===== config.mk =====
export PLATFORM = ihp-sg13g2
export DESIGN_NAME = mem_access_ctrl
export DESIGN_NICKNAME = d
export VERILOG_FILES = /design/src/rtl/mem_access_ctrl_pkg.sv /design/src/rtl/key_sync_edge.sv /design/src/rtl/mem_access_ctrl.sv
export SDC_FILE = /design/constraint.sdc
export NUM_CORES = 1
export LEC_CHECK = 0
export ABC_AREA = 1
export BUFFER_PORTS_ARGS = -buffer_cell sg13g2_buf_2
export CAP_MARGIN = 0
export CORE_MARGIN = 24
export CORE_UTILIZATION = 46
export DETAILED_ROUTE_END_ITERATION = 6
export MAX_ROUTING_LAYER = Metal4
export PLACE_DENSITY_LB_ADDON = 0.08
export RECOVER_POWER = 25
export SETUP_SLACK_MARGIN = 0.4
export SLEW_MARGIN = 20
export SYNTH_ARGS = -nofsm -noshare
export SYNTH_HDL_FRONTEND = slang
export SYNTH_SLANG_ARGS = --single-unit

===== constraint.sdc =====
create_clock -name SysClock -period 1 [get_ports SysClock]
set_input_delay 0.1 -clock SysClock [delete_from_list [all_inputs] [get_ports SysClock]]
set_output_delay 0.1 -clock SysClock [all_outputs]
set_load 0.1 [all_outputs]

===== src/rtl/mem_access_ctrl_pkg.sv =====
// mem_access_pkg: shared FSM state, access source and mode constants for mem_access_ctrl
package mem_access_pkg;
  typedef enum logic [2:0] {
    ST_IDLE  = 3'd0,
    ST_WRITE = 3'd1,
    ST_RADDR = 3'd2,
    ST_RWAIT = 3'd3,
    ST_DONE  = 3'd4
  } state_t;
  typedef enum logic {SRC_CPU = 1'b0, SRC_MAN = 1'b1} src_t;
  localparam logic MODE_CPU = 1'b0;
  localparam logic MODE_MAN = 1'b1;
endpackage


===== src/rtl/key_sync_edge.sv =====
// key_sync_edge: 2-flop synchroniser for an active-low key, optional debounce (MAC_DEBOUNCE_EN), one-cycle press pulse
module key_sync_edge
`ifdef MAC_DEBOUNCE_EN
#(
  parameter int DEBOUNCE_CYC = 16
)
`endif
(
  input  logic clk,
  input  logic rst_n,
  input  logic key_n,
  output logic fall
);
  logic s1_q, s2_q, prev_q, lvl;
  // synchroniser and previous-level register for edge detection
  always_ff @(posedge clk or negedge rst_n)
    if (!rst_n) begin
      s1_q   <= 1'b0;
      s2_q   <= 1'b0;
      prev_q <= 1'b0;
    end else begin
      s1_q   <= key_n;
      s2_q   <= s1_q;
      prev_q <= lvl;
    end
`ifdef MAC_DEBOUNCE_EN
  localparam int CW = $clog2(DEBOUNCE_CYC + 1);
  logic [CW-1:0] cnt_q, cnt_d;
  logic filt_q, filt_d;
  // filtered level follows the synchronised key only after a full run of differing samples
  always_comb begin
    cnt_d  = '0;
    filt_d = filt_q;
    if (s2_q != filt_q) begin
      if (cnt_q == CW'(DEBOUNCE_CYC - 1)) filt_d = s2_q;
      else cnt_d = cnt_q + CW'(1);
    end
  end
  // debounce counter and filtered level
  always_ff @(posedge clk or negedge rst_n)
    if (!rst_n) begin
      cnt_q  <= '0;
      filt_q <= 1'b0;
    end else begin
      cnt_q  <= cnt_d;
      filt_q <= filt_d;
    end
  assign lvl = filt_q;
`else
  assign lvl = s2_q;
`endif
  assign fall = prev_q & ~lvl;
endmodule


===== src/rtl/mem_access_ctrl.sv =====
// mem_access_ctrl: RAM access sequencer for CPU req/ack bus and manual key loading; MAC_DEBOUNCE_EN adds key debounce
module mem_access_ctrl
  import mem_access_pkg::*;
#(
  parameter int ADDR_W = 4,
  parameter int DATA_W = 8,
  parameter int READ_LAT = 1
`ifdef MAC_DEBOUNCE_EN
  , parameter int DEBOUNCE_CYC = 16
`endif
) (
  input  logic              SysClock,
  input  logic              ResetN,
  input  logic              Mode,
  input  logic              CpuReq,
  input  logic              CpuWe,
  input  logic [ADDR_W-1:0] CpuAddr,
  input  logic [DATA_W-1:0] CpuWData,
  output logic              CpuAck,
  output logic [DATA_W-1:0] RdData,
  input  logic              ManStep,
  input  logic              ManClear,
  input  logic              ManWe,
  input  logic [DATA_W-1:0] ManData,
  output logic [ADDR_W-1:0] ManAddr,
  output logic [ADDR_W-1:0] RamAddr,
  output logic [DATA_W-1:0] RamData,
  output logic              RamWren,
  input  logic [DATA_W-1:0] RamQ,
  output logic              Busy
);
  localparam logic [1:0] LAT_LAST = 2'(READ_LAT - 1);
  state_t state_q, state_d;
  src_t src_q, src_d;
  logic [1:0] lat_q, lat_d;
  logic [ADDR_W-1:0] ram_addr_q, ram_addr_d, man_addr_q, man_addr_d;
  logic [DATA_W-1:0] ram_data_q, ram_data_d, rd_data_q, rd_data_d;
  logic clr_seen_q, clr_seen_d;
  logic step, clear, cpu_go, man_go, start_we;
`ifdef MAC_DEBOUNCE_EN
  key_sync_edge #(.DEBOUNCE_CYC(DEBOUNCE_CYC)) u_step (.clk(SysClock), .rst_n(ResetN), .key_n(ManStep), .fall(step));
  key_sync_edge #(.DEBOUNCE_CYC(DEBOUNCE_CYC)) u_clear (.clk(SysClock), .rst_n(ResetN), .key_n(ManClear), .fall(clear));
`else
  key_sync_edge u_step (.clk(SysClock), .rst_n(ResetN), .key_n(ManStep), .fall(step));
  key_sync_edge u_clear (.clk(SysClock), .rst_n(ResetN), .key_n(ManClear), .fall(clear));
`endif
  // next-state logic: accept a request in IDLE, sequence it, and maintain the manual address
  always_comb begin
    cpu_go     = state_q == ST_IDLE && Mode == MODE_CPU && CpuReq;
    man_go     = state_q == ST_IDLE && Mode == MODE_MAN && step && !clear;
    start_we   = cpu_go ? CpuWe : ManWe;
    state_d    = state_q;
    src_d      = src_q;
    lat_d      = lat_q;
    ram_addr_d = ram_addr_q;
    ram_data_d = ram_data_q;
    rd_data_d  = rd_data_q;
    man_addr_d = man_addr_q;
    clr_seen_d = state_q != ST_IDLE && (clr_seen_q || clear);
    case (state_q)
      ST_IDLE:
        if (cpu_go || man_go) begin
          src_d      = cpu_go ? SRC_CPU : SRC_MAN;
          ram_addr_d = cpu_go ? CpuAddr : man_addr_q;
          ram_data_d = start_we ? (cpu_go ? CpuWData : ManData) : ram_data_q;
          state_d    = start_we ? ST_WRITE : ST_RADDR;
        end
      ST_WRITE: state_d = ST_DONE;
      ST_RADDR: begin
        state_d = ST_RWAIT;
        lat_d   = '0;
      end
      ST_RWAIT:
        if (lat_q == LAT_LAST) begin
          rd_data_d = RamQ;
          state_d   = ST_DONE;
        end else lat_d = lat_q + 2'd1;
      ST_DONE: begin
        state_d    = ST_IDLE;
        man_addr_d = (src_q == SRC_MAN && !clr_seen_q) ? man_addr_q + ADDR_W'(1) : man_addr_q;
      end
      default: state_d = ST_IDLE;
    endcase
    if (clear) man_addr_d = '0;
  end
  // state and datapath registers; reset abandons any access in flight
  always_ff @(posedge SysClock or negedge ResetN)
    if (!ResetN) begin
      state_q    <= ST_IDLE;
      src_q      <= SRC_CPU;
      lat_q      <= '0;
      ram_addr_q <= '0;
      ram_data_q <= '0;
      rd_data_q  <= '0;
      man_addr_q <= '0;
      clr_seen_q <= 1'b0;
    end else begin
      state_q    <= state_d;
      src_q      <= src_d;
      lat_q      <= lat_d;
      ram_addr_q <= ram_addr_d;
      ram_data_q <= ram_data_d;
      rd_data_q  <= rd_data_d;
      man_addr_q <= man_addr_d;
      clr_seen_q <= clr_seen_d;
    end
  assign RamWren = state_q == ST_WRITE;
  assign CpuAck  = state_q == ST_DONE && src_q == SRC_CPU;
  assign Busy    = state_q != ST_IDLE;
  assign RamAddr = ram_addr_q;
  assign RamData = ram_data_q;
  assign RdData  = rd_data_q;
  assign ManAddr = man_addr_q;
endmodule


==> results of run 1 <==
==> report_power, final <==
part / switching (mW) / internal [mW]
clock network: 0.363 / 0.384
registers: 0.349 / 2.72
logic: 2.34 / 2.26
total: 3.06 / 5.36
==> cell type report <==
type	instances	area [µm²]	area share
timing repair buffer	135	2180	0.391
sequential	37	1860	0.334
multi-input combinational	119	1200	0.214
inverter	26	167	0.0299
clock buffer	13	160	0.0286
clock inverter	3	16.3	0.00293
==> kinds of logic (layout without fill, tap and decap cells) <==
group	after synthesis	after routing	synth area share
simple gates	90	90	0.239
flops	37	37	0.586
buf+inv	32	177	0.0651
compound gates	21	21	0.0627
mux	8	8	0.0469
==> per-layer routing <==
| metal | up-vias | global-route usage |
|---|---|---|
| Metal5 | - | - |
| Metal1 | 923 | - |
| Metal2 | 815 | 0.179 |
| Metal4 | 0 | 0 |
| Metal3 | 52 | 0.0916 |
==> final timing paths <==
kind                             start         end  slack (ps)  cells past startpoint
max in group asynchronous       ResetN   RdData[3]         450                      3
setup reg to reg            state_q[0]  RamData[4]        -100                      8
hold reg to reg            u_step.s1_q  u_step.lvl         200                      0
setup / recovery            state_q[0]  RamData[4]        -100                      8
hold / removal                 RamQ[5]   RdData[5]          70                      2
min in group asynchronous       ResetN  RamAddr[3]         160                      1
==> timing repair <==
| item | in CTS | in global routing |
|---|---|---|
| hold endpoints to repair | 2 | 0 |
| endpoints found under the setup margin | 58 | 58 |
| resized for setup | 121 | 22 |
| setup buffers | 28 | 16 |
| pin swaps | 9 | 24 |
| hold buffers | 2 | 0 |
==> state kept, by name, summed over array words and instances, names as in the netlist, 2 cells and up <==
signal / cells
state_q: 3
RamData: 8
RdData: 8
lat_q: 2
RamAddr: 4
ManAddr: 4
==> cell usage in the layout, fill, tap and decap left out, types with 4 or more instances in the layout <==
cell	netlist	final
dfrbpq_1	37	10
nor2b_1	5	5
nand3_1	17	17
nor2_2	0	5
dfrbpq_2	0	27
nand2_2	2	13
mux2_1	8	8
buf_16	0	23
buf_4	1	10
buf_2	4	47
buf_1	1	53
inv_1	25	25
nor2_1	11	6
a21oi_1	6	4
buf_8	0	13
nand2_1	43	32
nor3_2	1	6
o21ai_1	13	13
==> results.md, run 1 <==
- CTS tree: built
- Routed Antenna Nets: 0
- Metal4 routed WL: 253 µm
- Metal3 routed WL: 3200 µm
- Avg Cell Area, Syn: 16.5 µm²
- Post-Syn Nets: 224
- Unrepaired setup endpoints after global routing: yes
- Initial Util: 0.478
- Slowest stage delay, CP: 200 ps
- Cell taking the most area after synthesis: dfrbpq_1
- Setup CP Type: flip-flop to flip-flop
- Clock insertion delay at the later pin of the skew report: 220 ps
- # placed instances: 271
- Total iterations of the first detailed-routing run: 4
- Netlist cell types: 22
- Fmax: 0.911 GHz
- Worst Max-Slew Pin Slew: 238 ps
- Synthesized cell area: 3090 µm²
- Filler instances: 207
- Full die area: 16900 µm²
- Top sig layer: Metal4
- Minimum clock period: 1100 ps
- Largest net degree at the start of global routing: 9
- Iteration-0 DRC count of the detailed router: 72
- Status: finished, violations left
- Crit share post-route: 1.10
- Final WL: 8750 µm
- Post-DR wirelength/cell: 26.3 µm
- Post-synthesis sequential area ratio: 0.586
- CP Data Required Time: 1110 ps
- Row count: 21
- CTS Buf Count: 9
- Leakage: 128 nW
- Gpl congestion: 0.659
- Tap Count: 0
- Max-fanout violation count: 0
- Ys flop type: dfrbpq_1
- Total track usage: 0.0904
- Failing checks: setup timing
- Clock root buffer: buf_4
- Final Instance Count excl. Fillers: 333
- CP arrival: 1210 ps
- Number of global-route vias before repair: 1736
- First-pass GRT wire length: 12100 µm
- Critical-path cell list: nor2_2 > nand3_1 > buf_8 > nand2_2 > nand2_2 > nor2b_2 > nand3_1 > nand2_1
- CP startpoint kind: flip-flop
- Cell Area, Placed: 3880 µm²
- Most instantiated cells after synthesis: 43 x nand2_1, 37 x dfrbpq_1, 25 x inv_1
- Dpl hpwl: 5360 µm
- Design area: 5580 µm²
- FF+latch count, synth: 37
- Slew HR: 0.905
- Syn Inst Count: 188
- Crit path max-delay family: simple AND/OR/NAND/NOR gates
- Final nets: 364
- Final Util: 0.861
- CP Buf/Inv Count: 1
- Max-cap viol count: 0
- Htree depth: 3
- CTS max path bufs: 2
- Global route overflow: 0
- Port bufs: 62
- Detailed-route via count: 1790
- Slew Limit Fails: 0
- Hold slack: 67.9 ps
- Total core area: 6480 µm²
- Initial antenna violation count: 0
- Worst setup EP type: flip-flop
- Fin. Hold Viols: 0
- Overall Power: 8.42 mW
- CTS sink cnt: 37
- Yosys top cell area share: 0.586
- CP max stage cell: dfrbpq_2
- Die X: 130 µm
- Final WS setup: -97.8 ps
- Cells taking the most area after synthesis: dfrbpq_1 59%, nand2_1 10%, nand3_1 5.0%, mux2_1 4.7%, inv_1 4.4%
- Ant. Diodes: 0
- Via-to-Cell Ratio: 5.38
- Count of final setup violators: 18
- I/O pin count: 63
- Die Height: 130 µm
- Pwr Density: 1510 nW/µm²
- Maximum fanout along the worst path: 8
- Share of cells above drive strength 1: 0.456
- Clock Pin Slew Worst Setup and Hold Paths: 40 ps
- Metal2 WL: 5300 µm
- Clock Skew: 6.20 ps
- Most numerous cell in the Yosys netlist: nand2_1
- Setup TNS: -1190 ps
- Synth Warn #: 1
- DRC violations left: 0
- Setup WS pre-CTS: -75.3 ps
- Worst min path class: input pin to flip-flop
- Peak VDD IR: 10.4 mV
- Area Growth Syn to Fin: 80.4%
No activity file was read; power rests on OpenSTA's default activity.
==> run 2: changes to the inputs <==
--- a/config.mk
+++ b/config.mk
@@ -8,6 +8,7 @@
 export ABC_AREA = 1
 export BUFFER_PORTS_ARGS = -buffer_cell sg13g2_buf_2
 export CAP_MARGIN = 0
+export CORE_ASPECT_RATIO = 1.25
 export CORE_MARGIN = 24
 export CORE_UTILIZATION = 46
 export DETAILED_ROUTE_END_ITERATION = 6
==> results.md, run 2 (same netlist as run 1, synthesis figures left out) <==
- Status: finished, violations left
- Failing checks: setup timing
- Final nets: 354
- # placed instances: 270
- CP Data Required Time: 1110 ps
- Cell Area, Placed: 3850 µm²
- CP arrival: 1190 ps
- FF-to-FF path depth: 10
- Share of cells above drive strength 1: 0.458
- Final WS setup: -78.0 ps
- Commonest non-fill, non-tap cell in the layout: buf_1
- Crit share post-route: 1.08
- Ant. Diodes: 0
- Post-DR wirelength/cell: 25.9 µm
- Critical R2R Capture: RamData[7]
- Die Height: 140 µm
- Metal4 routed WL: 439 µm
- Initial antenna violation count: 0
- Top sig layer: Metal4
- CTS Buf Count: 9
- I/O pin count: 63
- Clock root buffer: buf_4
- Fmax: 0.928 GHz
- Dpl hpwl: 5300 µm
- Peak VDD IR: 16.7 mV
- Slew Limit Fails: 0
- Commonest cells after routing, fill and taps aside: 48 x buf_1, 44 x buf_2, 30 x nand2_1
- Via-to-Cell Ratio: 5.24
- Worst setup EP type: flip-flop
- Design area: 5480 µm²
- Hold EP: RdData[4]
- Minimum clock period: 1080 ps
- Largest net degree at the start of global routing: 9
- Count of final setup violators: 10
- Setup CP Type: flip-flop to flip-flop
- Hold slack: 66.2 ps
- CTS max path bufs: 2
- DRC violations left: 0
- Filler instances: 189
- Final WL: 8380 µm
- CTS tree: built
- Pwr Density: 1530 nW/µm²
- FF-to-FF setup slack: -80 ps
- Unrepaired setup endpoints after global routing: yes
- Total core area: 6340 µm²
- Worst min path class: input pin to flip-flop
- Worst hold start: RamQ[4]
- Global route overflow: 0
- Clock Skew: 7.63 ps
- Clock insertion delay at the later pin of the skew report: 220 ps
- Routed Antenna Nets: 0
- Maximum fanout along the worst path: 8
- Max-cap viol count: 0
- Full die area: 17000 µm²
- Total track usage: 0.0907
- Metal3 routed WL: 3210 µm
- Gpl congestion: 0.634
- Area Growth Syn to Fin: 77.3%
- Htree depth: 3
- Iteration-0 DRC count of the detailed router: 93
- Max-fanout violation count: 0
- Fin. Hold Viols: 0
- Clock Pin Slew Worst Setup and Hold Paths: 40 ps
- Slew HR: 0.913
- Total iterations of the first detailed-routing run: 4
- Row count: 23
- CTS sink cnt: 37
- Detailed-route via count: 1694
- Hold depth: 2
- Initial Util: 0.488
- Leakage: 128 nW
- Port bufs: 62
- Die X: 121 µm
- Metal2 WL: 4730 µm
- Final Instance Count excl. Fillers: 323
- Worst r2r src: state_q[2]
- CP startpoint kind: flip-flop
- First-pass GRT wire length: 11800 µm
- Number of global-route vias before repair: 1661
- Tap Count: 0
- Worst Max-Slew Pin Slew: 218 ps
[run 2: changes by cell type in the layout (fill, tap and decap cells not counted), moves of 2 or more]
cell / previous run / this run
nand2_1: 32 / 30
buf_2: 47 / 44
buf_8: 13 / 10
a21oi_1: 4 / 6
nor2b_1: 5 / 3
nand2_2: 13 / 15
buf_1: 53 / 48
a21oi_2: 2 / 0
nor2b_2: 1 / 3
[run 2: report_power, final]
part,internal [mW],switching [mW],total [mW]
sequential,2.72,0.355,3.07
combinational,2.27,2.32,4.59
clock,0.383,0.354,0.737
total,5.37,3.03,8.39
[run 2: repair_timing]
action | 4_1_cts | 5_1_grt
setup endpoints to repair | 58 | 58
endpoints found under the hold margin | 2 | 0
resized for setup | 120 | 23
pin swaps | 7 | 13
hold buffers | 2 | 0
setup buffers | 22 | 13
[run 2: how the worst max path moves through the flow]
stage	startpoint	endpoint
6_report	state_q[2]	RamData[7]
5_1_grt	state_q[2]	RamData[7]
2_1_floorplan	state_q[1]	RamData[0]
3_3_place_gp	CpuReq	RamData[6]
4_1_cts	state_q[1]	RamData[6]
3_5_place_dp	CpuReq	RamData[6]
[run 2: metrics by stage]
step | setup slack [ps] | setup TNS, ps | util | power (mW)
2_1_floorplan | -19.0 | -165 | - | 4.90
3_3_place_gp | -18.1 | -35.4 | 0.607 | 5.49
3_5_place_dp | -42.9 | -216 | 0.607 | 5.53
4_1_cts | -1.22 | -1.22 | 0.826 | 7.96
5_1_grt | -155 | -1630 | 0.865 | 8.71
6_report | -78.0 | -506 | 0.865 | 8.39
[run 2: final cells by class]
| cell class | count | area [µm²] | area share |
|---|---|---|---|
| Clock buffer | 13 | 160 | 0.0291 |
| Clock inverter | 3 | 16.3 | 0.00298 |
| Sequential cell | 37 | 1860 | 0.339 |
| Multi-Input combinational cell | 119 | 1200 | 0.218 |
| Inverter | 26 | 163 | 0.0298 |
| Timing Repair Buffer | 125 | 2090 | 0.381 |
[run 2: layer usage]
| layer | GRT usage | up-vias |
|---|---|---|
| Metal5 | - | - |
| Metal2 | 0.181 | 726 |
| Metal1 | - | 903 |
| Metal3 | 0.0913 | 65 |
| Metal4 | 0 | 0 |
[run 2: worst max-delay path, stage by stage, from the launching register on]
cell      delay [ps]
dfrbpq_2         200
inv_2             50
nand3_1           50
buf_2            110
buf_1             90
nand2_2           50
nand2_2           50
nand3_1          140
buf_8            130
nand2_1           50
nand2_2           50
